==> src/rtl/branch_train_queue.sv <==
`default_nettype none
// ============================================================================
// Module   : branch_train_queue
// Purpose  : In-order queue of in-flight gshare predictions. Pops on resolve
//            and drives the predictor training port. Optional statistics
//            counters are enabled by BRANCH_TRAIN_QUEUE_STATS_EN.
// Revision : 1.0 - initial release
// ============================================================================
module branch_train_queue #(
    parameter int N     = 7,
    parameter int DEPTH = 8
) (
    input  logic                       clk,
    input  logic                       areset,
    input  logic                       pred_valid,
    input  logic [N-1:0]               pred_pc,
    input  logic                       pred_taken,
    input  logic [N-1:0]               pred_history,
    output logic                       pred_ready,
    input  logic                       resolve_valid,
    input  logic                       resolve_taken,
    output logic                       train_valid,
    output logic                       train_taken,
    output logic                       train_mispredicted,
    output logic [N-1:0]               train_history,
    output logic [N-1:0]               train_pc,
    output logic [$clog2(DEPTH):0]     count,
`ifdef BRANCH_TRAIN_QUEUE_STATS_EN
    output logic [15:0]                stat_resolved,
    output logic [15:0]                stat_mispredicted,
`endif
    output logic                       resolve_error
);

    localparam int                  c_PTR_W = $clog2(DEPTH);
    localparam int                  c_CNT_W = c_PTR_W + 1;
    localparam logic [c_CNT_W-1:0]  c_FULL  = c_CNT_W'(DEPTH);

    logic [N-1:0]          r_pc_mem   [DEPTH];
    logic [N-1:0]          r_hist_mem [DEPTH];
    logic                  r_taken_mem[DEPTH];

    logic [c_PTR_W-1:0]    r_head;
    logic [c_PTR_W-1:0]    r_tail;
    logic [c_CNT_W-1:0]    r_count;
    logic                  r_train_valid;
    logic                  r_train_taken;
    logic                  r_train_mis;
    logic [N-1:0]          r_train_hist;
    logic [N-1:0]          r_train_pc;
    logic                  r_resolve_error;

    logic                  w_ready;
    logic                  w_push;
    logic                  w_pop;
    logic                  w_mis;
    logic                  w_flush;
    logic                  w_push_keep;

    assign w_ready     = (r_count != c_FULL);
    assign w_push      = pred_valid && w_ready;
    assign w_pop       = resolve_valid && (r_count != '0);
    assign w_mis       = resolve_taken ^ r_taken_mem[r_head];
    assign w_flush     = w_pop && w_mis;
    // A push alongside a flush is itself wrong-path and must not be kept.
    assign w_push_keep = w_push && !w_flush;

    always_ff @(posedge clk) begin
        if (w_push_keep) begin
            r_pc_mem[r_tail]    <= pred_pc;
            r_hist_mem[r_tail]  <= pred_history;
            r_taken_mem[r_tail] <= pred_taken;
        end
    end

    always_ff @(posedge clk or negedge areset) begin
        if (!areset) begin
            r_head  <= '0;
            r_tail  <= '0;
            r_count <= '0;
        end else if (w_flush) begin
            r_head  <= r_tail;
            r_count <= '0;
        end else begin
            if (w_push_keep) r_tail <= r_tail + c_PTR_W'(1);
            if (w_pop)       r_head <= r_head + c_PTR_W'(1);
            if (w_push_keep && !w_pop)      r_count <= r_count + c_CNT_W'(1);
            else if (w_pop && !w_push_keep) r_count <= r_count - c_CNT_W'(1);
        end
    end

    always_ff @(posedge clk or negedge areset) begin
        if (!areset) begin
            r_train_valid   <= 1'b0;
            r_train_taken   <= 1'b0;
            r_train_mis     <= 1'b0;
            r_train_hist    <= '0;
            r_train_pc      <= '0;
            r_resolve_error <= 1'b0;
        end else begin
            r_train_valid <= w_pop;
            if (w_pop) begin
                r_train_taken <= resolve_taken;
                r_train_mis   <= w_mis;
                r_train_hist  <= r_hist_mem[r_head];
                r_train_pc    <= r_pc_mem[r_head];
            end
            if (resolve_valid && (r_count == '0)) r_resolve_error <= 1'b1;
        end
    end

`ifdef BRANCH_TRAIN_QUEUE_STATS_EN
    logic [15:0] r_stat_resolved;
    logic [15:0] r_stat_mis;

    always_ff @(posedge clk or negedge areset) begin
        if (!areset) begin
            r_stat_resolved <= '0;
            r_stat_mis      <= '0;
        end else if (w_pop) begin
            if (r_stat_resolved != 16'hFFFF) r_stat_resolved <= r_stat_resolved + 16'd1;
            if (w_mis && (r_stat_mis != 16'hFFFF)) r_stat_mis <= r_stat_mis + 16'd1;
        end
    end

    assign stat_resolved     = r_stat_resolved;
    assign stat_mispredicted = r_stat_mis;
`endif

    assign pred_ready         = w_ready;
    assign train_valid        = r_train_valid;
    assign train_taken        = r_train_taken;
    assign train_mispredicted = r_train_mis;
    assign train_history      = r_train_hist;
    assign train_pc           = r_train_pc;
    assign count              = r_count;
    assign resolve_error      = r_resolve_error;

endmodule
`default_nettype wire

==> config.mk <==
export PLATFORM = ihp-sg13g2
export DESIGN_NAME = branch_train_queue
export DESIGN_NICKNAME = d
export VERILOG_FILES = /design/src/rtl/branch_train_queue.sv
export SDC_FILE = /design/constraint.sdc
export NUM_CORES = 1
export LEC_CHECK = 0
export BUFFER_PORTS_ARGS = -buffer_cell sg13g2_buf_4
export CORE_ASPECT_RATIO = 0.7
export CORE_MARGIN = 17
export CORE_UTILIZATION = 30
export DETAILED_ROUTE_END_ITERATION = 16
export PLACE_DENSITY = 0.58
export SLEW_MARGIN = 20
export SYNTH_ARGS = -nofsm -noshare
export SYNTH_HDL_FRONTEND = slang
export SYNTH_SLANG_ARGS = --single-unit
==> constraint.sdc <==
create_clock -name clk -period 2.4 [get_ports clk]
set_input_delay 0.12 -clock clk [delete_from_list [all_inputs] [get_ports clk]]
set_output_delay 0.12 -clock clk [all_outputs]
set_load 0.05 [all_outputs]
==> ihp-sg13g2_excerpts/config.mk <==
# Some lines of ihp-sg13g2/config.mk
# The design's config.mk overrides what is set with ?=.
export DONT_USE_CELLS += \
sg13g2_lgcp_1 \
sg13g2_sighold \
sg13g2_slgcp_1 \
sg13g2_dfrbp_2
export IO_PLACER_V ?= Metal2
export IO_PLACER_H ?= Metal3
export MIN_ROUTING_LAYER    ?= Metal2
export MAX_ROUTING_LAYER    ?= Metal5
==> ihp-sg13g2_excerpts/tech.lef <==
# Some lines of ihp-sg13g2/lef/sg13g2_tech.lef
LAYER Metal2
  TYPE ROUTING ;
  DIRECTION VERTICAL ;
  PITCH 0.48 ;
  WIDTH 0.20 ;
END Metal2
LAYER Metal3
  TYPE ROUTING ;
  DIRECTION HORIZONTAL ;
  PITCH 0.42 ;
  WIDTH 0.20 ;
END Metal3
LAYER Metal4
  TYPE ROUTING ;
  DIRECTION VERTICAL ;
  PITCH 0.48 ;
  WIDTH 0.20 ;
END Metal4
LAYER Metal5
  TYPE ROUTING ;
  DIRECTION HORIZONTAL ;
  PITCH 0.42 ;
  WIDTH 0.20 ;
END Metal5
# Some lines of ihp-sg13g2/lef/sg13g2_stdcell.lef
SITE CoreSite
  CLASS CORE ;
  SIZE 0.48 BY 3.78 ;
END CoreSite
==> ihp-sg13g2_excerpts/setRC.tcl <==
# Some lines of ihp-sg13g2/setRC.tcl
# Resistance in kohm and capacitance in pF, per um of wire. Final timing uses extracted values instead.
set_layer_rc -layer Metal2 -resistance 2.53519E-03 -capacitance 1.69121E-04
set_layer_rc -layer Metal3 -resistance 1.54329E-03 -capacitance 1.82832E-04
set_layer_rc -layer Metal4 -resistance 6.31424E-04 -capacitance 1.66454E-04
set_layer_rc -layer Metal5 -resistance 6.84051E-04 -capacitance 8.57431E-05
set_wire_rc -signal -resistance 2.07259E-03 -capacitance 1.73072E-04
set_wire_rc -clock -resistance 2.48603E-03 -capacitance 1.44812E-04
==> ihp-sg13g2_excerpts/cells.lib <==
/* Parts of the Liberty data used for synthesis and timing (excerpt, values as in the source).
   Cells: for some kinds of gate, the type with the most instances after synthesis of the first run.
   Some cells of the worst setup path after layout of the first run are included. Delay tables are
   given for some arcs of that path. Where several tables fit an arc's edges, the slowest sets its
   delay; tables that set no delay on this path are left out. Further tables are examples, with
   their first few index points only. Other cells, attributes and tables are omitted. */
/* ihp-sg13g2/lib/sg13g2_stdcell_typ_1p20V_25C.lib */
library (sg13g2_stdcell_typ_1p20V_25C) {
  delay_model : table_lookup;
  capacitive_load_unit (1,pf);
  leakage_power_unit : "1pW";
  time_unit : "1ns";
  voltage_unit : "1V";
  nom_temperature : 25;
  nom_voltage : 1.2;
  operating_conditions (sg13g2_stdcell_typ_1p20V_25C) {
    process : 1;
    temperature : 25;
    voltage : 1.2;
  }
  lu_table_template (TIMING_DELAY_7x7ds1) {
    variable_1 : input_net_transition;
    variable_2 : total_output_net_capacitance;
  }
  power_lut_template (passive_POWER_7x1ds1) {
    variable_1 : input_transition_time;
  }
  cell (sg13g2_buf_1) {
    area : 7.2576;
    cell_leakage_power : 110.317;
    pin (X) {
      direction : "output";
      function : "A";
    }
    pin (A) {
      direction : "input";
      capacitance : 0.00226339;
      rise_capacitance : 0.00229273;
      fall_capacitance : 0.00223405;
    }
  }
  cell (sg13g2_dfrbpq_1) {
    area : 48.9888;
    cell_leakage_power : 510.516;
    pin (Q) {
      direction : "output";
      function : "IQ";
      timing () {
        related_pin : "CLK";
        timing_sense : non_unate;
        timing_type : rising_edge;
        cell_rise (TIMING_DELAY_7x7ds1) {
          index_1 ("0.0186, 0.0966, 0.174, 0.3294, 0.6408, 1.263, 2.5074");
          index_2 ("0.001, 0.0234, 0.039, 0.0648, 0.108, 0.18, 0.3");
          values ( \
            "0.156312, 0.221556, 0.264872, 0.336742, 0.456284, 0.655461, 0.98727", \
            "0.193883, 0.259702, 0.303134, 0.374646, 0.494267, 0.693571, 1.02603", \
            "0.219552, 0.28525, 0.328671, 0.400172, 0.519756, 0.718981, 1.05283", \
            "0.258003, 0.323679, 0.367198, 0.438686, 0.558207, 0.75734, 1.0894", \
            "0.313349, 0.378983, 0.422406, 0.494019, 0.613563, 0.812697, 1.14462", \
            "0.389671, 0.455303, 0.498808, 0.570266, 0.689911, 0.889149, 1.22102", \
            "0.492522, 0.55849, 0.601935, 0.673454, 0.793027, 0.992345, 1.32417" \
          );
        }
      }
    }
    pin (CLK) {
      direction : "input";
      capacitance : 0.00276968;
      rise_capacitance : 0.00296935;
      fall_capacitance : 0.00253673;
      internal_power () {
        rise_power (passive_POWER_7x1ds1) {
          index_1 ("0.0186, 0.0966, 0.174");
          values ( \
            "0.0110468, 0.0106605, 0.0106869" \
          );
        }
      }
    }
    pin (D) {
      direction : "input";
      capacitance : 0.00141962;
      rise_capacitance : 0.00140953;
      fall_capacitance : 0.00142972;
    }
    pin (RESET_B) {
      direction : "input";
      capacitance : 0.00508666;
      rise_capacitance : 0.00509659;
      fall_capacitance : 0.00507838;
    }
    ff (IQ,IQN) {
      clear : "RESET_B'";
      clocked_on : "CLK";
      next_state : "D";
    }
  }
  cell (sg13g2_mux2_1) {
    area : 18.144;
    cell_leakage_power : 246.339;
    pin (X) {
      direction : "output";
      function : "(!S*A0)+(S*A1)";
    }
    pin (A0) {
      direction : "input";
      capacitance : 0.00278055;
      rise_capacitance : 0.00282301;
      fall_capacitance : 0.00273808;
    }
    pin (A1) {
      direction : "input";
      capacitance : 0.00288461;
      rise_capacitance : 0.0029269;
      fall_capacitance : 0.00284232;
    }
    pin (S) {
      direction : "input";
      capacitance : 0.00505031;
      rise_capacitance : 0.00509659;
      fall_capacitance : 0.00500403;
    }
  }
  cell (sg13g2_mux2_2) {
    area : 19.9584;
    pin (X) {
      direction : "output";
      function : "(!S*A0)+(S*A1)";
      timing () {
        related_pin : "S";
        timing_sense : positive_unate;
        timing_type : combinational;
        when : "(!A0 * A1)";
        cell_fall (TIMING_DELAY_7x7ds1) {
          index_1 ("0.0186, 0.0966, 0.174, 0.3294, 0.6408, 1.263, 2.5074");
          index_2 ("0.001, 0.0468, 0.078, 0.1296, 0.216, 0.36, 0.6");
          values ( \
            "0.129359, 0.208098, 0.245825, 0.305099, 0.401617, 0.561606, 0.827789", \
            "0.16078, 0.239513, 0.277549, 0.336717, 0.43339, 0.593449, 0.860206", \
            "0.184982, 0.264767, 0.302877, 0.362261, 0.45912, 0.619209, 0.885455", \
            "0.22366, 0.306787, 0.345415, 0.405203, 0.502309, 0.662273, 0.928614", \
            "0.281418, 0.371096, 0.410847, 0.471371, 0.568473, 0.729071, 0.995039", \
            "0.359791, 0.461775, 0.503719, 0.566228, 0.663517, 0.823924, 1.09", \
            "0.466823, 0.587272, 0.633691, 0.699675, 0.7999, 0.959665, 1.22613" \
          );
        }
      }
    }
    pin (A0) {
      direction : "input";
      capacitance : 0.00277208;
      rise_capacitance : 0.00281155;
      fall_capacitance : 0.0027326;
    }
    pin (A1) {
      direction : "input";
      capacitance : 0.00287527;
      rise_capacitance : 0.00291488;
      fall_capacitance : 0.00283566;
    }
    pin (S) {
      direction : "input";
      capacitance : 0.00504218;
      rise_capacitance : 0.0050886;
      fall_capacitance : 0.00499575;
    }
  }
}
==> Cells and area after synthesis of the first run, for the excerpt's cell types <==
{ "synth_cell_usage": {"columns": ["cell", "count", "area_um2"], "rows": [
  ["dfrbpq_1", 148, 7250.3],
  ["mux2_1", 126, 2286.1],
  ["buf_1", 34, 246.8],
  ["mux2_2", 1, 20.0],
  ["types not in the excerpt (23)", 179, 2616.3],
  ["total", 488, 12419.5]
]} }

==> Worst setup path after layout of the first run, arc by arc <==
With extracted wires. A load is pins plus wire; the timer also models wire resistance, so a delay can differ from the table's value at that load.
{ "layout_path_start": {"path_type": "reg-to-reg", "launch_clock_arrival_ns": 0.3653} }
{ "layout_path_arcs": {"columns": ["cell", "pins", "edge_in_out", "wire_delay_in_ns", "input_transition_ns", "fanout", "load_pF", "arc_delay_ns"], "rows": [
  ["dfrbpq_1", "CLK -> Q", "rise -> rise", 0.0000, 0.0249, 5, 0.0293, 0.2408],
  ["mux2_1", "S -> X", "rise -> fall", 0.0003, 0.1244, 1, 0.0069, 0.1970],
  ["mux4_1", "A2 -> X", "fall -> fall", 0.0001, 0.0450, 3, 0.0206, 0.2511],
  ["mux2_2", "S -> X", "fall -> fall", 0.0002, 0.0989, 8, 0.0373, 0.2232],
  ["buf_1", "A -> X", "fall -> fall", 0.0008, 0.0922, 5, 0.0314, 0.1579],
  ["nor4_2", "B -> Y", "fall -> rise", 0.0003, 0.1032, 3, 0.0228, 0.2646],
  ["buf_1", "A -> X", "rise -> rise", 0.0007, 0.2552, 8, 0.0612, 0.2918],
  ["mux2_1", "S -> X", "rise -> fall", 0.0015, 0.2538, 1, 0.0042, 0.2184]
]} }
{ "layout_path_end": {"arrival_time_ns": 2.2142, "required_time_ns": 2.6424, "path_slack_ns": 0.4282} }

==> impl_metrics.csv, run 1 <==
group,metric,value,unit
cts,cts_tree,"built",
sta,period_share,82.2,%
logic_synthesis,syn_inst,488,
logic_synthesis,netlist_top_cells_count,"148 x dfrbpq_1, 126 x mux2_1, 34 x buf_1",
logic_synthesis,synth_most_common_cell,"dfrbpq_1",
logic_synthesis,seq_area_frac_synth,58.4,%
detailed_routing,antenna_left,0,
global_route,grt_pass1_vias,4793,
sta,fanout_violations,1,
global_route,top_usage_layer,"Metal2",
final_layout,layoutNonFillerInstCount,716,
logic_synthesis,yosys_warnings,1,
floorplan,rows,44,
power,p_leak,1680,nW
power,p_sw_share,23.3,%
final_layout,antennaDiodeCount,0,
global_route,grt_use_total,5.38,%
floorplan,die_h,204,um
power,pwr-share-comb,26.0,%
sta,fin_crit,1.97,ns
sta,finalSetupTns,0,ns
floorplan,die_area,56600,um^2
worst_setup_path,critPathArrivalTime,2.21,ns
worst_setup_path,crit_type,"flip-flop to flip-flop",
cts,cts.clk_slew.worst_paths,0.03,ns
cts,htree_levels,5,
worst_setup_path,crit_required,2.64,ns
logic_synthesis,syn_area_per_cell,25.4,um^2
sta,finClkSkew,0.0111,ns
worst_setup_path,cp-end-kind,"flip-flop",
status,outcome,"complete, but fails checks",
floorplan,start_util,30.7,%
power,seqPwrFrac,48.4,%
place,dp_hpwl,16.1,mm
cts,cts_sinks,148,
worst_setup_path,cpMaxStageDelayCell,"buf_1",
power,clkPwrFrac,25.6,%
cts,clk_path_buf_depth,3,
logic_synthesis,netlist_area,12400,um^2
detailed_routing,drc,0,
logic_synthesis,synth_top_cell_area_share,58.4,%
detailed_routing,wl,22.3,mm
global_route,antenna_found_initial,0,
global_route,grt_util_metal4,0,%
final_layout,drive_above_1_share,14.0,%
cts,clock_latency,0.37,ns
final_layout,final_util,38.5,%
detailed_routing,drtIter0Drc,113,
detailed_routing,drt_first_pass_iters,4,
sta,slew_viol_final,0,
detailed_routing,post_drt_via_cell_ratio,5.89,
worst_setup_path,crit_fanout,8,
global_route,grt_max_degree,17,
power,power_density,724,nW/um^2
cts,root_buffer,"buf_8",
sta,rsz0062_at_grt,"no",
power,power,11.3,mW
final_layout,final_area,15500,um^2
floorplan,tap_cells,0,
global_route,grt_pass1_wl,34.8,mm
global_route,grt_overflow,0,
worst_setup_path,crit_chain,"mux2_1 > mux4_1 > mux2_2 > buf_1 > nor4_2 > buf_1 > mux2_1",
place,pre_cts_slack,0.441,ns
logic_synthesis,synth_area_leaders,"dfrbpq_1 58%, mux2_1 18%, mux4_1 8.9%",
power,ir_worst_vdd,6.35,mV
sta,max_freq,507,MHz
final_layout,fillers,2385,
floorplan,die_w,277,um
logic_synthesis,yosys.area.top_type,"dfrbpq_1",
detailed_routing,routedWlPerCell,31.2,um
min_path,hold_path_class,"primary input to flip-flop",
final_layout,area_growth,25.2,%
power,power_switching,2.62,mW
sta,worst_pin_slew,0.373,ns
sta,timing.final.ws_setup,0.428,ns
sta,setup_viol_count_final,0,
place,port_buffers,42,
sta,hold_viol,0,
cts,cts_made_buffers,49,
detailed_routing,vias,4214,
place,placed_area,13700,um^2
place,dp_cells,638,
cts,post-cts-setup-buffers,0,
worst_setup_path,critPathLaunch,"r_head[0]",
logic_synthesis,synth-seq-cells,148,
worst_setup_path,startpoint_type,"flip-flop",
global_route,grtUsagemetal3,9.51,%
min_path,hold_path.startpoint,"resolve_taken",
place,gp_congestion,0.455,
run,maxCapViolations,0,
sta,hold_ws,0.0318,ns
logic_synthesis,ys_types,27,
floorplan,fp.coreArea,40400,um^2
power,internal_power,8.63,mW
floorplan,ios,43,
global_route,grt_util_metal2,12.2,%
final_layout,nNetsFinal,726,
sta,maxSlewHeadroom,85.1,%
status,violations,"max-fanout violations",
logic_synthesis,yosys_most_used_dff,"dfrbpq_1",
worst_setup_path,r2r_start,"r_head[0]",
worst_setup_path,slowest_delay,0.29,ns
-- critical path, delay by kind of cell, from the launching register on --
kind                   cells  cell delay (ns)
multiplexers               4             0.89
buffers and inverters      2             0.45
AND/OR/NAND/NOR            1             0.26
flip-flops                 1             0.24
-- logic make-up (layout without fill, tap and decap cells) --
group	count (synthesis)	in the layout	share of synthesized area, %
AND/OR/NAND/NOR	70	70	5.33
AO/OA/AOI/OAI	48	48	3.72
XOR/XNOR	6	6	0.701
multiplexers	156	156	27.5
flip-flops	148	148	58.4
buffers and inverters	59	168	4.34
other	1	120	0.0584
-- worst paths after layout --
| kind | depth (start not counted) | slack (ns) | to |
|---|---|---|---|
| min reg2reg | 1 | 0.29 | resolve_error |
| min in group asynchronous | 2 | 0.34 | train_taken |
| max | 7 | 0.43 | r_pc_mem[4][4] |
| min | 4 | 0.03 | train_taken |
| max in group asynchronous | 4 | 1.44 | train_history[5] |
| max reg2reg | 7 | 0.43 | r_pc_mem[4][4] |
-- cell type report --
| class | instances | area [um^2] | share of cell area (%) |
|---|---|---|---|
| Timing Repair Buffer | 95 | 1160 | 7.49 |
| Tie cell | 120 | 871 | 5.60 |
| Multi-Input combinational cell | 280 | 4620 | 29.7 |
| Sequential cell | 148 | 7250 | 46.6 |
| Clock buffer | 49 | 1500 | 9.68 |
| Inverter | 12 | 65.3 | 0.420 |
| Clock inverter | 12 | 65.3 | 0.420 |
-- power groups by stage --
stage	Clock [mW]	Combinational [mW]	Sequential, mW
3_5_place_dp	0	2.92	5.50
2_1_floorplan	0	2.19	5.49
3_3_place_gp	0	2.88	5.45
5_1_grt	3.04	3.18	5.57
6_report	2.88	2.92	5.45
4_1_cts	2.91	2.96	5.47
-- state kept, by name, indices dropped and copies added, names as in the netlist --
| register | flops |
|---|---|
| count | 4 |
| train_taken | 1 |
| r_taken_mem | 8 |
| r_pc_mem | 56 |
| train_pc | 7 |
| train_history | 7 |
| train_valid | 1 |
| r_head | 3 |
| train_mispredicted | 1 |
| r_hist_mem | 56 |
| r_tail | 3 |
| resolve_error | 1 |
-- layer usage --
| layer | wire (um) | up-vias |
|---|---|---|
| Metal1 | - | 2231 |
| Metal2 | 11300 | 1949 |
| Metal3 | 10900 | 34 |
| Metal4 | 118 | 0 |
| Metal5 | 0 | - |
-- what timing repair did --
item | in CTS | in global routing
endpoints found under the hold margin | 129 | 0
resized for setup | 0 | 0
hold buffers | 17 | 0
-- cell usage in the layout, fill, tap and decap left out, types with 6 or more instances in the layout --
cell and n:
buf_4 44, tiehi 120, buf_16 16, a21oi_1 19
inv_1 24, mux2_1 126, buf_1 33, nor2_1 9
mux4_1 29, nor3_1 7, and2_1 14, xnor2_1 6
o21ai_1 21, dlygate4sd3_1 17, dfrbpq_1 148, buf_8 33
nand2_1 20
Power figures use the tool's default switching activity.
==> inputs of run 2 (changes only) <==
Settings changed: PLACE_DENSITY 0.58 to 0.6.
Clock period 2.4 ns to 1.8 ns, I/O delays scaled along.
==> impl_metrics.csv, run 2 (synthesized netlist as in run 1, its figures left out) <==
group,metric,value,unit
power,p_leak,1660,nW
detailed_routing,wl,22.9,mm
floorplan,die_h,204,um
power,ir_worst_vdd,8.99,mV
global_route,grt_pass1_vias,4757,
cts,clk_path_buf_depth,3,
sta,fin_crit,1.71,ns
worst_setup_path,crit_type,"flip-flop to flip-flop",
sta,hold_viol,0,
floorplan,start_util,30.7,%
worst_setup_path,crit_required,2.04,ns
sta,finalSetupTns,0,ns
place,dp_hpwl,16.8,mm
worst_setup_path,critPathArrivalTime,1.95,ns
final_layout,nNetsFinal,736,
floorplan,tap_cells,0,
global_route,antenna_found_initial,0,
sta,setup_viol_count_final,0,
detailed_routing,antenna_left,0,
sta,slew_viol_final,0,
cts,clock_latency,0.37,ns
sta,maxSlewHeadroom,83.4,%
floorplan,die_area,56600,um^2
global_route,grt_pass1_wl,35.3,mm
cts,post-cts-setup-buffers,0,
worst_setup_path,cp-end-kind,"flip-flop",
global_route,grt_max_degree,17,
sta,fanout_violations,1,
detailed_routing,drt_first_pass_iters,4,
cts,cts_sinks,148,
status,violations,"max-fanout violations",
worst_setup_path,crit_fanout,8,
place,dp_cells,648,
worst_setup_path,startpoint_type,"flip-flop",
final_layout,final_cell_mix,"147 x dfrbpq_1, 126 x mux2_1, 120 x tiehi",
place,pre_cts_slack,0.0161,ns
cts,cts_made_buffers,49,
cts,cts.clk_slew.worst_paths,0.03,ns
detailed_routing,drc,0,
final_layout,final_common_cell,"dfrbpq_1",
floorplan,die_w,277,um
global_route,grt_overflow,0,
place,port_buffers,42,
place,placed_area,13800,um^2
final_layout,layoutNonFillerInstCount,726,
min_path,hold_path_class,"primary input to flip-flop",
detailed_routing,routedWlPerCell,31.6,um
detailed_routing,post_drt_via_cell_ratio,5.88,
sta,rsz0062_at_grt,"no",
cts,htree_levels,5,
run,maxCapViolations,0,
final_layout,area_growth,26.4,%
floorplan,rows,44,
floorplan,ios,43,
status,outcome,"complete, but fails checks",
floorplan,fp.coreArea,40400,um^2
sta,worst_pin_slew,0.417,ns
sta,max_freq,585,MHz
cts,cts_tree,"built",
final_layout,drive_above_1_share,16.0,%
sta,period_share,95.0,%
final_layout,top_regs,"r_hist_mem x56, r_pc_mem x56, r_taken_mem x8",
place,gp_congestion,0.448,
final_layout,final_area,15700,um^2
detailed_routing,vias,4272,
global_route,grt_use_total,5.47,%
power,power_density,963,nW/um^2
sta,finClkSkew,0.00782,ns
detailed_routing,drtIter0Drc,156,
cts,root_buffer,"buf_8",
final_layout,antennaDiodeCount,0,
sta,timing.final.ws_setup,0.0900,ns
## run 2: cell count changes in the layout (fill, tap and decap cells not counted), sizes merged
cell,previous run,this run
buf,127,137
## run 2: cell type report
type	count	area (um^2)
clock inverters	12	65.3
tie cells	120	871
repair buffers	105	1310
flip-flops and latches	148	7250
multi-input cells	280	4630
fillers	2413	24700
inverters	12	65.3
clock buffers	49	1500
## run 2: through the flow
stage | power [mW] | hold WS, ns | utilization, %
6_report | 15.1 | 0.0319 | 38.9
5_1_grt | 15.8 | 0.0144 | 38.9
4_1_cts | 15.2 | 0.00658 | 38.8
3_5_place_dp | 11.3 | 0.271 | 34.3
3_3_place_gp | 11.2 | 0.270 | 34.3
2_1_floorplan | 10.2 | 0.187 | -
## run 2: power breakdown
group / total [mW] / switching (mW) / internal [mW]
Sequential: 7.27 / 0.619 / 6.65
Combinational: 4.02 / 1.76 / 2.26
Clock: 3.83 / 1.18 / 2.65
Total: 15.1 / 3.55 / 11.6
## run 2: path summary, 6_finish.rpt
kind	cells past startpoint	slack, ns	endpoint	startpoint
max	7	0.09	r_pc_mem[4][3]	r_head[0]
min	4	0.03	train_taken	resolve_taken
max reg2reg	7	0.09	r_pc_mem[4][3]	r_head[0]
min reg2reg	2	0.28	train_history[6]	train_history[6]
max in group asynchronous	3	1.11	train_pc[4]	areset
min in group asynchronous	2	0.33	r_head[2]	areset
## run 2: critical path, cell delays in order (launching register included)
cell	delay (ns)
dfrbpq_2	0.24
mux2_1	0.19
mux4_1	0.25
mux2_2	0.24
buf_1	0.12
nor4_2	0.16
buf_2	0.20
mux2_1	0.19
## run 2: what timing repair did
action / 4_1_cts / 5_1_grt
hold buffers: 17 / 0
endpoints found under the hold margin: 128 / 0
setup endpoints to repair: 0 / 60
gates resized for setup: 0 / 3
## run 2: routing by layer
metal | GRT usage, % | vias up | routed length, um
Metal1 | - | 2252 | -
Metal5 | 0 | - | 0
Metal3 | 9.68 | 37 | 11200
Metal4 | 0 | 0 | 178
Metal2 | 12.5 | 1983 | 11500
==> inputs of run 3 (changes only) <==
==> constraint.sdc (replaced) <==
create_clock -name clk -period 1.8 [get_ports clk]
set_input_delay 0.36 -clock clk [delete_from_list [all_inputs] [get_ports clk]]
set_output_delay 0.36 -clock clk [all_outputs]
set_load 0.05 [all_outputs]
==> impl_metrics.csv, run 3 (synthesized netlist as in run 1, its figures left out) <==
group,metric,value,unit
cts,htree_levels,5,
floorplan,die_area,56600,um^2
cts,cts_sinks,148,
final_layout,area_growth,24.4,%
cts,root_buffer,"buf_8",
final_layout,final_util,38.2,%
detailed_routing,vias,4163,
sta,slew_viol_final,0,
worst_setup_path,crit_top_cell,"mux2_1",
worst_setup_path,crit_type,"flip-flop to flip-flop",
final_layout,nNetsFinal,724,
floorplan,rows,44,
sta,finClkSkew,0.00826,ns
worst_setup_path,crit_chain,"mux2_1 > mux4_1 > mux2_2 > buf_1 > nor4_2 > buf_2 > mux2_1",
worst_setup_path,critPathArrivalTime,2.00,ns
power,power_density,974,nW/um^2
final_layout,layoutNonFillerInstCount,714,
global_route,grt_overflow,0,
worst_setup_path,startpoint_type,"flip-flop",
final_layout,final_area,15400,um^2
sta,fanout_violations,1,
final_layout,final_common_cell,"dfrbpq_1",
worst_setup_path,crit_required,2.04,ns
place,gp_congestion,0.448,
global_route,grt_pass1_vias,4651,
final_layout,final_cell_mix,"148 x dfrbpq_1, 126 x mux2_1, 120 x tiehi",
worst_setup_path,crit_fanout,8,
cts,cts.clk_slew.worst_paths,0.03,ns
worst_setup_path,cpMaxStageDelayCell,"dfrbpq_1",
floorplan,die_h,204,um
detailed_routing,post_drt_via_cell_ratio,5.83,
sta,fin_crit,1.75,ns
place,dp_cells,653,
sta,hold_viol,0,
detailed_routing,antenna_left,0,
final_layout,top_regs,"r_hist_mem x56, r_pc_mem x56, r_taken_mem x8",
cts,cts_hold_buf,0,
status,violations,"max-fanout violations",
place,placed_area,13900,um^2
detailed_routing,routedWlPerCell,31.6,um
floorplan,die_w,277,um
min_path,hold_path_class,"primary input to flip-flop",
sta,rsz0062_at_grt,"yes",
detailed_routing,wl,22.5,mm
floorplan,start_util,30.7,%
floorplan,fp.coreArea,40400,um^2
cts,clk_path_buf_depth,3,
sta,setup_viol_count_final,0,
worst_setup_path,slowest_delay,0.25,ns
detailed_routing,drc,0,
worst_setup_path,cp-end-kind,"flip-flop",
detailed_routing,drt_first_pass_iters,4,
worst_setup_path,critPathBufInv,2,
floorplan,ios,43,
floorplan,tap_cells,0,
final_layout,fillers,2405,
sta,max_freq,571,MHz
power,power,15.1,mW
final_layout,drive_above_1_share,16.1,%
cts,cts_made_buffers,49,
power,ir_worst_vdd,6.34,mV
status,outcome,"complete, but fails checks",
power,p_leak,1680,nW
place,port_buffers,42,
global_route,grt_use_total,5.36,%
global_route,antenna_found_initial,0,
sta,period_share,97.3,%
cts,cts_tree,"built",
cts,post-cts-setup-buffers,0,
place,dp_hpwl,16.6,mm
final_layout,antennaDiodeCount,0,
cts,clock_latency,0.37,ns
global_route,grt_pass1_wl,34.6,mm
run,maxCapViolations,0,
detailed_routing,drtIter0Drc,194,
sta,maxSlewHeadroom,84.2,%
worst_setup_path,crit_family,"multiplexers",
sta,worst_pin_slew,0.395,ns
global_route,grt_max_degree,17,
==> run 3: layout make-up <==
type	count	area [um^2]	area share, %
sequential	148	7250	46.9
clock inverter	12	65.3	0.423
timing repair buffer	93	1060	6.86
multi-input combinational	280	4630	30.0
clock buffer	49	1500	9.74
inverter	12	65.3	0.423
tie	120	871	5.64
==> run 3: worst paths after layout <==
kind / start / end / slack [ns] / cells after the start
max in group asynchronous: areset / train_pc[4] / 1.22 / 2
min in group asynchronous: areset / r_head[1] / 0.21 / 1
min: resolve_valid / count[2] / 0.19 / 2
max: r_head[0] / r_hist_mem[4][4] / 0.05 / 7
max reg2reg: r_head[0] / r_hist_mem[4][4] / 0.05 / 7
min reg2reg: train_pc[6] / train_pc[6] / 0.28 / 2
==> run 3: power breakdown <==
part	internal (mW)	switching (mW)	total (mW)
sequential	6.65	0.587	7.24
combinational	2.24	1.75	3.99
clock	2.65	1.17	3.82
total	11.5	3.51	15.1
==> run 3: metal layers <==
metal	global-route usage, %	vias to the layer above	wire, um
Metal1	-	2221	-
Metal2	12.4	1886	11500
Metal3	9.32	56	10800
Metal4	0	0	262
Metal5	0	-	0
==> run 3: metrics by stage <==
stage               setup slack (ns)  TNS [ns]  hold slack, ns
floorplan                     0.0169         0           0.299
global placement              0.0480         0           0.276
detailed placement            0.0160         0           0.280
CTS                           0.0225         0           0.173
global route                 -0.0402    -0.384           0.166
finish                        0.0478         0           0.193
==> run 3: timing repair <==
action | 4_1_cts | 5_1_grt
cloned | 0 | 0
endpoints found under the setup margin | 7 | 28
gates resized for setup | 1 | 3
